--- src/rtl/count_sequencer.sv ---
// count_sequencer: control stage in front of a clearable up-counter.
// Accepts start/stop/resume requests, issues a one-cycle active-low clear,
// produces prescaled count enables and halts when the fed-back count hits
// the latched limit.
//
// Ports:
//   clock, reset              - clock, async active-high reset
//   start, stop, resume       - level-sampled control requests
//   prescale [PRE_W]          - enable period minus one (latched on start)
//   limit    [CNT_W]          - terminal count (latched on start)
//   q        [CNT_W]          - counter value fed back from the counter
//   count_enable              - one-cycle enable per prescale tick (combinational)
//   clear                     - active-low counter clear (registered)
//   done                      - high while in DONE (registered)
//   state    [3]              - current state encoding

module count_sequencer #(
    parameter int unsigned CNT_W = 4,
    parameter int unsigned PRE_W = 4
) (
    input  logic             clock,
    input  logic             reset,
    input  logic             start,
    input  logic             stop,
    input  logic             resume,
    input  logic [PRE_W-1:0] prescale,
    input  logic [CNT_W-1:0] limit,
    input  logic [CNT_W-1:0] q,
    output logic             count_enable,
    output logic             clear,
    output logic             done,
    output logic [2:0]       state
);

    localparam logic [2:0] S_IDLE  = 3'd0;
    localparam logic [2:0] S_CLEAR = 3'd1;
    localparam logic [2:0] S_RUN   = 3'd2;
    localparam logic [2:0] S_PAUSE = 3'd3;
    localparam logic [2:0] S_DONE  = 3'd4;

    logic [2:0]       state_q,    state_d;
    logic [PRE_W-1:0] pre_cnt_q,  pre_cnt_d;
    logic [PRE_W-1:0] prescale_q, prescale_d;
    logic [CNT_W-1:0] limit_q,    limit_d;
    logic             clear_q,    clear_d;
    logic             done_q,     done_d;

    logic tick;
    logic at_limit;

    assign tick     = (pre_cnt_q == prescale_q);
    assign at_limit = (q == limit_q);

    // Gating on at_limit stops a prescale-0 run from overshooting the limit.
    assign count_enable = (state_q == S_RUN) && tick && !at_limit;
    assign clear        = clear_q;
    assign done         = done_q;
    assign state        = state_q;

    // Next-state, prescale phase and latched configuration.
    always_comb begin
        state_d    = state_q;
        pre_cnt_d  = pre_cnt_q;
        prescale_d = prescale_q;
        limit_d    = limit_q;

        case (state_q)
            S_IDLE: begin
                if (start) begin
                    prescale_d = prescale;
                    limit_d    = limit;
                    state_d    = S_CLEAR;
                end
            end
            S_CLEAR: begin
                pre_cnt_d = '0;
                state_d   = S_RUN;
            end
            S_RUN: begin
                if (at_limit) begin
                    state_d = S_DONE;
                end else if (stop) begin
                    state_d = S_PAUSE;
                end else if (tick) begin
                    pre_cnt_d = '0;
                end else begin
                    pre_cnt_d = pre_cnt_q + PRE_W'(1);
                end
            end
            S_PAUSE: begin
                // pre_cnt holds so the prescale phase survives the pause.
                if (stop) begin
                    state_d = S_IDLE;
                end else if (resume) begin
                    state_d = S_RUN;
                end
            end
            S_DONE: begin
                if (start) begin
                    prescale_d = prescale;
                    limit_d    = limit;
                    state_d    = S_CLEAR;
                end else if (stop) begin
                    state_d = S_IDLE;
                end
            end
            default: begin
                state_d = S_IDLE;
            end
        endcase

        // Registered strobes follow the state being entered.
        clear_d = (state_d != S_CLEAR);
        done_d  = (state_d == S_DONE);
    end

    // State and output registers.
    always_ff @(posedge clock or posedge reset) begin
        if (reset) begin
            state_q    <= S_IDLE;
            pre_cnt_q  <= '0;
            prescale_q <= '0;
            limit_q    <= '0;
            clear_q    <= 1'b1;
            done_q     <= 1'b0;
        end else begin
            state_q    <= state_d;
            pre_cnt_q  <= pre_cnt_d;
            prescale_q <= prescale_d;
            limit_q    <= limit_d;
            clear_q    <= clear_d;
            done_q     <= done_d;
        end
    end

endmodule

--- config.mk ---
export PLATFORM = asap7
export DESIGN_NAME = count_sequencer
export DESIGN_NICKNAME = d
export VERILOG_FILES = /design/src/rtl/count_sequencer.sv
export SDC_FILE = /design/constraint.sdc
export NUM_CORES = 1
export LEC_CHECK = 0
export ABC_CLOCK_PERIOD_IN_PS = 395
export BUFFER_PORTS_ARGS = -buffer_cell BUFx3_ASAP7_75t_R
export CORE_ASPECT_RATIO = 0.9
export CORE_MARGIN = 0.5
export CORE_UTILIZATION = 45
export CORNER = WC
export CTS_CLUSTER_SIZE = 14
export DETAILED_ROUTE_END_ITERATION = 12
export GPL_ROUTABILITY_DRIVEN = 1
export PLACE_DENSITY = 0.72
export SYNTH_ARGS = -nofsm -noshare
export SYNTH_HDL_FRONTEND = slang
export SYNTH_SLANG_ARGS = --single-unit
--- constraint.sdc ---
# times in ps, capacitances in fF
create_clock -name clock -period 395 [get_ports clock]
set_clock_uncertainty 15 [all_clocks]
set_input_delay 19.75 -clock clock [delete_from_list [all_inputs] [get_ports clock]]
set_output_delay 19.75 -clock clock [all_outputs]
set_load 5 [all_outputs]
# Word-level counts from Yosys, hierarchy flattened
# Cells that the tools add are included.
totals:
  elab_cells: 37
  ff_bits: 17
  out_inout_bits: 6
classes:
  reduce_logical: 8
  addsub: 1
  eq_ne: 10
  mux: 12
ops:
  columns: ["operator", "n"]
  rows:
  - ["3-bit 2-to-1 mux", 7]
  - ["3-bit case mux with 5 select lines", 1]
  - ["4-bit 2-to-1 mux", 3]
  - ["4-bit == test", 2]
  - ["4-bit case mux with 2 select lines", 1]
  - ["3-bit by 2-bit == test with 1-bit output (second input constant)", 2]
  - ["3-bit == test (second input constant)", 2]
  - ["4-bit by 1-bit adder with 4-bit output (second input constant)", 1]
  - ["2-bit inequality test (second input constant)", 2]
  - ["3-bit by 1-bit == test with 1-bit output (second input constant)", 1]
  - ["3-bit logical NOT", 1]
  - ["3-bit by 1-bit inequality test with 1-bit output (second input constant)", 1]
  - ["3-bit AND reduction", 1]
  - ["1-bit logical AND", 2]
  - ["2-bit AND reduction", 1]
  - ["2-bit nonzero test", 1]
  - ["2-bit OR reduction", 1]
  - ["1-bit logical NOT", 1]

# Depth between registers and ports, before layout
# Gate-level depths: netlist of the first run.
logic_depth:
  ltp_word: 5
  depth_mapped: 6
  ltp_nobuf: 5

# Worst setup path before layout of the first run
# No wires, ideal clock.
synth_path:
  path_type: "reg2reg"
  start: "reg state_q[1], in the netlist state[1]"
  end: "reg pre_cnt_q[3]"
  setup_ps: 34.1
  stages_incl_launch_ff: 7
  arrival_time_ps: 364.2
  t_required_ps: 345.9
  slack_ps: -18.3
  period_less_slack_ps: 413.3
  cell_sequence: "DFFASRHQNx1 INVx2 AND3x1 AO32x1 BUFx6f AND5x1 OR3x1"
synth_between:
  elab_chain_len: 3
  elab_cells_between_ends: 7
  classes_between: "eq/ne: 4; mux: 1; reduce/logical: 2"
synth_lines:
  columns: ["element", "line_no", "text"]
  rows:
  - ["from (decl)", "41", "logic [2:0] state_q, state_d;"]
  - ["from (signal assigned)", "127", "state_q <= state_d;"]
  - ["3-bit by 2-bit == test with 1-bit output / 3-bit by 1-bit == test with 1-bit output (equally long branches)", "67", "case (state_q)"]
  - ["2-bit inequality test (no line) / 2-bit nonzero test (equally long branches)", null, null]
  - ["3-bit AND reduction (no line)", null, null]
  - ["to (signal assigned)", "128", "pre_cnt_q <= pre_cnt_d;"]
  - ["to (decl)", "42", "logic [PRE_W-1:0] pre_cnt_q, pre_cnt_d;"]
# Parallel ways exist; a longest one is shown, timed or not.
# A chain may end at the register's enable or synchronous reset.

# Final worst setup path of the first run
layout_path:
  start: "reg limit_q[2]"
  end: "out count_enable"
layout_between:
  elab_chain_len: 3
layout_lines:
  columns: ["element", "line_no", "text"]
  rows:
  - ["from (decl)", "44", "logic [CNT_W-1:0] limit_q, limit_d;"]
  - ["from (signal assigned)", "130", "limit_q <= limit_d;"]
  - ["4-bit == test", "52", "assign at_limit = (q == limit_q);"]
  - ["1-bit logical NOT", "55", "assign count_enable = (state_q == S_RUN) && tick && !at_limit;"]
  - ["1-bit logical AND", "55", null]
  - ["to (decl)", "29", "output logic count_enable,"]
# No other way between the ends.

==> results of run 1 <==
worst max-delay path: stages (launching register included):
cell and delay [ps]:
DFFASRHQNx1 109, XNOR2x1 39, OR4x1 64, BUFx3 33, AND2x4 30, INVx2 10, NOR2x1 12, BUFx3 36
flip-flops by register name, indices dropped and copies added (netlist names):
register	flops
clear	1
state	2
prescale_q	4
pre_cnt_q	4
done	1
limit_q	4
synth_stat cells, drive strengths merged, types with 2 or more instances:
master,number
NAND2,11
OR4,3
BUF,4
DFFASRHQN,16
OA21,8
AND3,3
AND2,4
AND4,2
INV,11
XOR2,4
XNOR2,4
OR3,5
AO21,3
AOI21,2
NOR2,5
worst paths after layout:
| path | startpoint | end | slack [ps] |
|---|---|---|---|
| max in group asynchronous | reset | clear | 260 |
| hold / removal | reset | limit_q[3] | 10 |
| setup reg to reg | limit_q[0] | pre_cnt_q[3] | -0.3 |
| setup / recovery | limit_q[2] | count_enable | -39 |
| hold reg to reg | prescale_q[3] | prescale_q[3] | 91 |
| min in group clock | prescale[2] | prescale_q[2] | 16 |
routing by layer:
metal	vias to the layer above	GRT usage	part of all wire
M6	0	0	0
M3	55	0.166	0.50
M1	423	-	-
M7	-	0	0
M4	15	0.0234	0.084
M2	561	0.183	0.36
M5	0	0.0488	0.055
kinds of logic (layout without fill, tap and decap cells):
kind of cell           after synthesis  in the layout  share of synthesized area
AO/OA/AOI/OAI                       15             15                      0.118
XOR/XNOR                             8              8                      0.102
buffers and inverters               15             76                     0.0656
flip-flops                          16             16                      0.463
other                                1             16                    0.00334
AND/OR/NAND/NOR                     35             35                      0.248
final cells by class:
class	count	area share
Tie cell	16	0.0349
Timing Repair Buffer	61	0.240
Sequential cell	16	0.302
Inverter	11	0.0269
Clock buffer	4	0.0196
Multi-Input combinational cell	58	0.324
Tap cell	36	0.0523
repair_timing:
action                     in CTS  in global routing
hold buffers                   24                  0
setup endpoints to repair       5                  6
hold endpoints to repair       26                  0
pin swaps                       3                  5
resized for setup               3                  2
setup buffers                   1                  0
report_power, final:
group | switching (uW) | internal (uW)
clock | 12.1 | 12.7
sequential | 12.5 | 58.9
combinational | 56.8 | 70.8
total | 81.4 | 142
through the flow:
| stage | hold slack (ps) | TNS, ps | worst slack [ps] | area (um^2) |
|---|---|---|---|---|
| after floorplan | 15.3 | -1.76 | -1.76 | 14.1 |
| after global placement | 42.9 | -2.72 | -2.72 | 17.7 |
| after detailed placement | 43.2 | -14.3 | -8.48 | 17.7 |
| after CTS | 8.18 | -104 | -44.5 | 20.0 |
| after global routing | 11.0 | -60.8 | -49.0 | 20.1 |
| final | 9.63 | -39.4 | -39.1 | 20.1 |
==> results.md, run 1 <==
- Avg WL per Cell: between 1 and 1.5 um
- Cells after synthesis: 90
- Yosys warns: 1
- DRC viols: 0
- Mapped cell area: between 10 and 15 um^2
- Area grow syn2layout: 53.2%
- Vias in the first global route: around 1100
- Largest net degree at the start of global routing: 19
- Final min period: 434 ps
- Clock slew at reported path FFs: between 40 and 50 ps
- Synth Flop Type: DFFASRHQNx1
- Crit. End Element: output pin
- Layout Cells excl Fill: approximately 200
- Ranking of synthesized cells by area: DFFASRHQNx1 (46%), NAND2x1 (7.3%), OA21x2 (6.2%)
- Port bufs: 22
- Detailed Route WL: 237 um
- Fmax: approximately 2300 MHz
- Cts bufs inserted: 3
- Routed length on M3: 118 um
- Initial drt markers: 7
- Drt pass-1 iters: 2
- Final net count: 184
- Worst Setup Start Kind: flop
- Post-synth top area share: 0.463
- Ys async rst share: 1.00
- Register area share after synthesis: 0.463
- Power Density: ~11000 nW/um^2
- CTS tree: built
- I/O pin total: 23
- Core region area: about 27 um^2
- Critical setup path kind: reg -> out
- Max H-tree Level: 1
- # clock sinks: 16
- Most common cell after layout, fill and taps aside: BUFx2
- Clock Path Buffers: 2
- RSZ-0062 raised after global routing: yes
- Vias: ~1100
- Total power: 224 uW
- M2 Routed Length: 85 um
- Filler cell count: roughly 150
- Failing checks: negative setup slack
- Post-DP HPWL: between 150 and 200 um
- Final hold vios: 0
- Max-slew violations: 0
- Peak VDD IR: 5.27 mV
- Crit path max fanout: 2
- Wire length on M4: around 20 um
- Worst setup margin: -39.1 ps
- Most frequent cells in the layout: BUFx2 (40), BUFx3 (23), DFFASRHQNx1 (16), TIEHIx1 (16), NAND2x1 (11)
- Antenna cells: 0
- Lkg Pwr: 0.209 uW
- Max_cap viols: 0
- Worst slew pin tran: 214 ps
- Rel. slew slack: 0.332
- Placer Congestion: 0.490
- Vias/cell: approximately 5.2
- CP Data Arrival Time: roughly 400 ps
- FF-to-FF path depth: 5
- Setup Viol. Count Final: 2
- GRT Resource Usage Total: 0.0849
- Worst path required time: about 360 ps
- Synth Area per Inst: 0.146 um^2
- Dominant cell type by area after synthesis: DFFASRHQNx1
- Row count: 18
- Netlist cell types: 23
- DRT antenna net count: 0
- Yosys reg bits: 16
- Hold crit path type: in -> async
- First-pass GRT wire length: between 400 and 500 um
- Status: finished, violations left
- Die area: between 40 and 50 um^2
- Share of cells above drive strength 1: 0.530
- Multi-input gate area: ~6.5 um^2
- Placed cell count: roughly 170
- Die Height: 6.12 um
- Congestion Overflow GR: 0
- Worst skew pair latency: about 66 ps
- Fin crit share: 1.10
- Die width: roughly 6.7 um
- Final core occ: 0.736
- FF+latch area: 6.07 um^2
- Clk root buf: BUFx2
- Starting Density: 0.480
Power figures use the tool's default switching activity.
==> inputs of run 2 (changes only) <==
- CAP_MARGIN: not set -> 15
- CORE_ASPECT_RATIO: 0.9 -> not set
==> run 2 against run 1 <==
Against the previous run: the run still ends with negative setup slack unresolved; cell area rose by 0.22%; flip-flop and latch count is the same; global-route usage shrank 0.24 points; via count shrank 1.4%; final cell count up 0.99%; register-to-register slack worse by 11 ps; power decreased by 0.33%; largest power group unchanged; routed wire length up 2.5%; clock power about the same; die area hardly changed.
==> results.md, run 2 (synthesis gave the netlist of run 1 again) <==
- Clock Path Buffers: 2 (unchanged)
- Placer Congestion: 0.487 (was 0.490)
- Final hold vios: 0 (unchanged)
- Worst setup margin: -39.1 ps (about the same)
- Congestion Overflow GR: 0 (unchanged)
- CP Data Arrival Time: 399 ps (about the same)
- Place WS: -10.1 ps (was -8.48 ps)
- Starting Density: 0.478 (was 0.480)
- Vias in the first global route: 1094 (was 1079)
- Die width: 6.40 um (was 6.69 um)
- Crit path max fanout: 2 (unchanged)
- Layout Cells excl Fill: 204 (was 202)
- First-pass GRT wire length: 433 um (was 426 um)
- Largest net degree at the start of global routing: 19 (unchanged)
- Most frequent cells in the layout: BUFx2 (40), BUFx3 (23), DFFASRHQNx1 (16), TIEHIx1 (16), NAND2x1 (11) (unchanged)
- Final min period: 434 ps (about the same)
- Worst Setup Start Kind: flop (unchanged)
- Port bufs: 22 (unchanged)
- Most common cell after layout, fill and taps aside: BUFx2 (unchanged)
- Critical setup path kind: reg -> out (unchanged)
- Biggest regs: limit_q (4), pre_cnt_q (4), prescale_q (4) (unchanged)
- Status: finished, violations left (unchanged)
- Initial drt markers: 8 (was 7)
- Row count: 19 (was 18)
- Antenna cells: 0 (unchanged)
- Max-slew violations: 0 (unchanged)
- Lkg Pwr: 0.208 uW (was 0.209 uW)
- # clock sinks: 16 (unchanged)
- Area grow syn2layout: 53.5% (was 53.2%)
- CTS tree: built (unchanged)
- Share of cells above drive strength 1: 0.524 (was 0.530)
- Fmax: 2300 MHz (about the same)
- Rel. slew slack: 0.314 (was 0.332)
- Power Density: 11100 nW/um^2 (was 11200 nW/um^2)
- FF-to-FF path depth: 5 (unchanged)
- Detailed Route WL: 243 um (was 237 um)
- I/O pin total: 23 (unchanged)
- Vias: 1039 (was 1054)
- Die Height: 6.40 um (was 6.12 um)
- GR Util M2: 0.163 (was 0.183)
- Total power: 223 uW (was 224 uW)
- Vias/cell: 5.09 (was 5.22)
- Peak VDD IR: 6.57 mV (was 5.27 mV)
- Gr busiest metal: M3 (was M2)
- M4 GRT Util: 0.0368 (was 0.0234)
- Post-DP HPWL: 169 um (was 167 um)
- DRC viols: 0 (unchanged)
- Setup Viol. Count Final: 5 (was 2)
- Clock slew at reported path FFs: 44 ps (was 46 ps)
- GRT Resource Usage Total: 0.0825 (was 0.0849)
- Avg WL per Cell: 1.19 um (was 1.17 um)
- Cts bufs inserted: 3 (unchanged)
- Drt pass-1 iters: 2 (unchanged)
- Worst skew pair latency: 65 ps (was 66 ps)
- Hold WS: 11.9 ps (was 9.63 ps)
- DRT antenna net count: 0 (unchanged)
- Fin crit share: 1.10 (about the same)
- Hold crit path type: in -> async (unchanged)
- Worst slew pin tran: 220 ps (was 214 ps)
- Clk root buf: BUFx2 (unchanged)
- Placed cell count: 175 (was 173)
- Core region area: 27.4 um^2 (was 27.3 um^2)
- RSZ-0062 raised after global routing: yes (unchanged)
- Final core occ: 0.734 (was 0.736)
- Max_cap viols: 0 (unchanged)
- Worst path required time: 360 ps (about the same)
- Max H-tree Level: 1 (unchanged)
- Final net count: 184 (unchanged)
- Die area: 40.9 um^2 (about the same)
- Failing checks: negative setup slack (unchanged)
- GR M3 Demand/Resource: 0.180 (was 0.166)
- Crit. End Element: output pin (unchanged)
## run 2: cell count changes in the layout (fill, tap and decap cells not counted)
cell    change
AO32x2      -1
AO32x1      +1
## run 2: path summary, 6_finish.rpt
| kind | slack (ps) | endpoint | startpoint |
|---|---|---|---|
| worst min-delay path | 12 | limit_q[3] | reset |
| worst min register to register | 92 | prescale_q[2] | prescale_q[2] |
| max in group asynchronous | 255 | clear | reset |
| min in group clock | 17 | prescale_q[2] | prescale[2] |
| worst max register to register | -12 | pre_cnt_q[3] | limit_q[0] |
| worst max-delay path | -39 | count_enable | limit_q[1] |
## run 2: cell type report
class	instances	area, um^2
well taps	38	1.11
flip-flops and latches	16	6.07
repair buffers	61	4.83
clock buffers	4	0.394
fillers	132	7.30
inverters	11	0.539
multi-input cells	58	6.49
tie cells	16	0.700
## run 2: report_power, final
part | total, uW | switching [uW] | internal (uW)
logic | 127 | 56.9 | 70.4
registers | 71.2 | 12.3 | 58.9
clock network | 24.6 | 11.8 | 12.7
total | 223 | 81.1 | 142
## run 2: timing repair
| action | in CTS | in global routing |
|---|---|---|
| endpoints found under the hold margin | 26 | 0 |
| hold buffers | 24 | 0 |
| setup endpoints to repair | 5 | 6 |
| resized for setup | 3 | 1 |
| setup buffers | 1 | 0 |
| pin swaps | 3 | 1 |
## run 2: layer usage
metal | part of all wire | routed length, um
M5 | 0.025 | 6
M7 | 0 | 0
M3 | 0.54 | 131
M4 | 0.078 | 19
M6 | 0 | 0
M2 | 0.35 | 85
## run 2: worst max-delay path: stages (launching register included)
cell and delay [ps]:
DFFASRHQNx1 109, XNOR2x1 40, OR4x1 63, BUFx3 33, AND2x4 30, INVx2 10, NOR2x1 12, BUFx3 36
## run 2: stage by stage
stage,setup TNS [ps],area (um^2)
2_1_floorplan,-1.76,14.1
3_3_place_gp,-2.42,17.8
3_5_place_dp,-11.9,17.8
4_1_cts,-81.1,20.1
5_1_grt,-120,20.1
6_report,-65.6,20.1
==> inputs of run 3 (changes only) <==
- CAP_MARGIN: 15 -> 20
- CTS_BUF_LIST: not set -> BUFx4_ASAP7_75t_R
==> run 3 against run 2 <==
Against the previous run: the flow still finishes with violations (negative setup slack); final cell count unchanged; largest power group unchanged; critical path depth unchanged; non-clock buffer count unchanged; routed wire length up 4.1%; core utilization down 0.21 points.
==> results.md, run 3 (synthesis gave the netlist of run 1 again) <==
- Sw Share: 0.367 (was 0.363)
- Biggest regs: limit_q (4), pre_cnt_q (4), prescale_q (4) (unchanged)
- Filler cell count: 140 (was 132)
- Flop2flop setup slack: -12 ps (about the same)
- Vias/cell: 5.21 (was 5.09)
- Port bufs: 22 (unchanged)
- CTS tree: built (unchanged)
- Worst Setup Start Kind: flop (unchanged)
- Area grow syn2layout: 53.1% (was 53.5%)
- DRC viols: 0 (unchanged)
- Share of cells above drive strength 1: 0.524 (unchanged)
- Placed cell count: 175 (unchanged)
- Detailed Route WL: 253 um (was 243 um)
- Status: finished, violations left (unchanged)
- Crit path max fanout: 2 (unchanged)
- Starting Density: 0.478 (unchanged)
- Critical setup path kind: reg -> out (unchanged)
- Final hold vios: 0 (unchanged)
- # clock sinks: 16 (unchanged)
- Max-slew violations: 0 (unchanged)
- CP Data Arrival Time: 405 ps (was 399 ps)
- Peak VDD IR: 5.87 mV (was 6.57 mV)
- Most common cell after layout, fill and taps aside: BUFx2 (unchanged)
- Clock Path Buffers: 2 (unchanged)
- FF+latch area: 6.07 um^2 (unchanged)
- Antenna cells: 0 (unchanged)
- Avg WL per Cell: 1.24 um (was 1.19 um)
- Multi-input gate area: 6.49 um^2 (unchanged)
- Die area: 40.9 um^2 (unchanged)
- Fin crit share: 1.11 (was 1.10)
- Placer Congestion: 0.487 (unchanged)
- Row count: 19 (unchanged)
- Die width: 6.40 um (unchanged)
- First-pass GRT wire length: 448 um (was 433 um)
- Vias in the first global route: 1092 (was 1094)
- Post-DP HPWL: 169 um (unchanged)
- Final min period: 439 ps (was 434 ps)
- Vias: 1062 (was 1039)
- Crit path top cell by count: BUFx3 (unchanged)
- Final net count: 184 (unchanged)
- Failing checks: negative setup slack (unchanged)
- Clock slew at reported path FFs: 30 ps (was 44 ps)
- Crit. End Element: output pin (unchanged)
- Combinational Power Share: 0.573 (was 0.571)
- Total power: 222 uW (was 223 uW)
- Largest net degree at the start of global routing: 19 (unchanged)
- Clock Power Share: 0.106 (was 0.110)
- Initial drt markers: 3 (was 8)
- Worst skew pair latency: 72 ps (was 65 ps)
- Drt pass-1 iters: 2 (unchanged)
- Hold crit path type: in -> async (unchanged)
- Worst-path cell chain: XNOR2x1 -> OR4x1 -> BUFx3 -> AND2x4 -> INVx2 -> NOR2x1 -> BUFx3 (unchanged)
- Final core occ: 0.732 (was 0.734)
- Die Height: 6.40 um (unchanged)
- Lkg Pwr: 0.207 uW (was 0.208 uW)
- I/O pin total: 23 (unchanged)
- Fmax: 2280 MHz (was 2300 MHz)
- Clk root buf: BUFx4 (was BUFx2)
- Layout Cells excl Fill: 204 (unchanged)
- Power Density: 11100 nW/um^2 (about the same)
- RSZ-0062 raised after global routing: yes (unchanged)
- Rel. slew slack: 0.309 (was 0.314)
- GRT Resource Usage Total: 0.0878 (was 0.0825)
- P_sw: 81.6 uW (was 81.1 uW)
- Max stage delay cell, worst path: DFFASRHQNx1 (unchanged)
- Sequential share of power: 0.322 (was 0.319)
- Cts bufs inserted: 3 (unchanged)
- Worst setup margin: -44.3 ps (was -39.1 ps)
- Core region area: 27.4 um^2 (unchanged)
- Max H-tree Level: 1 (unchanged)
- Worst slew pin tran: 221 ps (was 220 ps)
- Most frequent cells in the layout: BUFx2 (37), BUFx3 (24), DFFASRHQNx1 (16), TIEHIx1 (16), NAND2x1 (11) (was BUFx2 (40), BUFx3 (23), DFFASRHQNx1 (16), TIEHIx1 (16), NAND2x1 (11))
- Worst path required time: 360 ps (about the same)
- Pint: 140 uW (was 142 uW)
- DRT antenna net count: 0 (unchanged)
- Max_cap viols: 0 (unchanged)
- Congestion Overflow GR: 0 (unchanged)
- Setup total negative slack: -67.7 ps (was -65.6 ps)
- Setup Viol. Count Final: 5 (unchanged)
- Critical Path Max Stage Delay: 104 ps (was 109 ps)
==> run 3: metrics by stage <==
step	instance area, um^2	worst slack, ps	hold slack [ps]
final	20.1	-44.3	10.5
after global routing	20.1	-55.1	11.9
after CTS	20.1	-46.6	8.57
after detailed placement	17.8	-10.1	43.3
after global placement	17.8	-2.42	42.8
after floorplan	14.1	-1.76	15.3
==> run 3: worst paths after layout <==
check	startpoint	endpoint	depth (start not counted)
max	limit_q[2]	count_enable	7
min	reset	limit_q[1]	3
max reg2reg	limit_q[2]	pre_cnt_q[3]	5
min reg2reg	prescale_q[3]	prescale_q[3]	2
max in group asynchronous	reset	clear	3
min in group clock	limit[1]	limit_q[1]	4
==> run 3: critical path, delay by kind of cell, from the launching register on <==
kind | cells | cell delay (ps)
flip-flops | 1 | 104
buffers and inverters | 3 | 80
XOR/XNOR | 1 | 41
AND/OR/NAND/NOR | 3 | 106
==> run 3: area by class of cell <==
class                      instances  area share
multi-input combinational         58       0.323
sequential                        16       0.302
timing repair buffer              61       0.239
inverter                          11      0.0269
tap                               38      0.0552
clock inverter                     1     0.00291
tie                               16      0.0349
clock buffer                       3      0.0153
==> run 3: what timing repair did <==
action / CTS / global route
hold buffers: 24 / 0
setup buffers: 1 / 0
setup endpoints to repair: 5 / 5
gates resized for setup: 3 / 0
pin swaps: 3 / 2
hold endpoints to repair: 26 / 0
==> run 3: power groups by stage <==
stage                     sequential [uW]  clock [uW]  combinational (uW)
after floorplan                      74.8           0                91.2
after global placement               72.5           0                 117
after detailed placement             72.6           0                 118
after CTS                            71.8        24.1                 127
after global routing                 72.9        25.1                 133
final                                71.6        23.5                 127
==> run 3: routing by layer <==
| metal | up-vias | global-route usage | wire [um] |
|---|---|---|---|
| M2 | 565 | 0.162 | 83 |
| M5 | 0 | 0.0358 | 8 |
| M6 | 0 | 0 | 0 |
| M1 | 423 | - | - |
| M7 | - | 0 | 0 |
| M4 | 14 | 0.0389 | 20 |
| M3 | 60 | 0.192 | 141 |
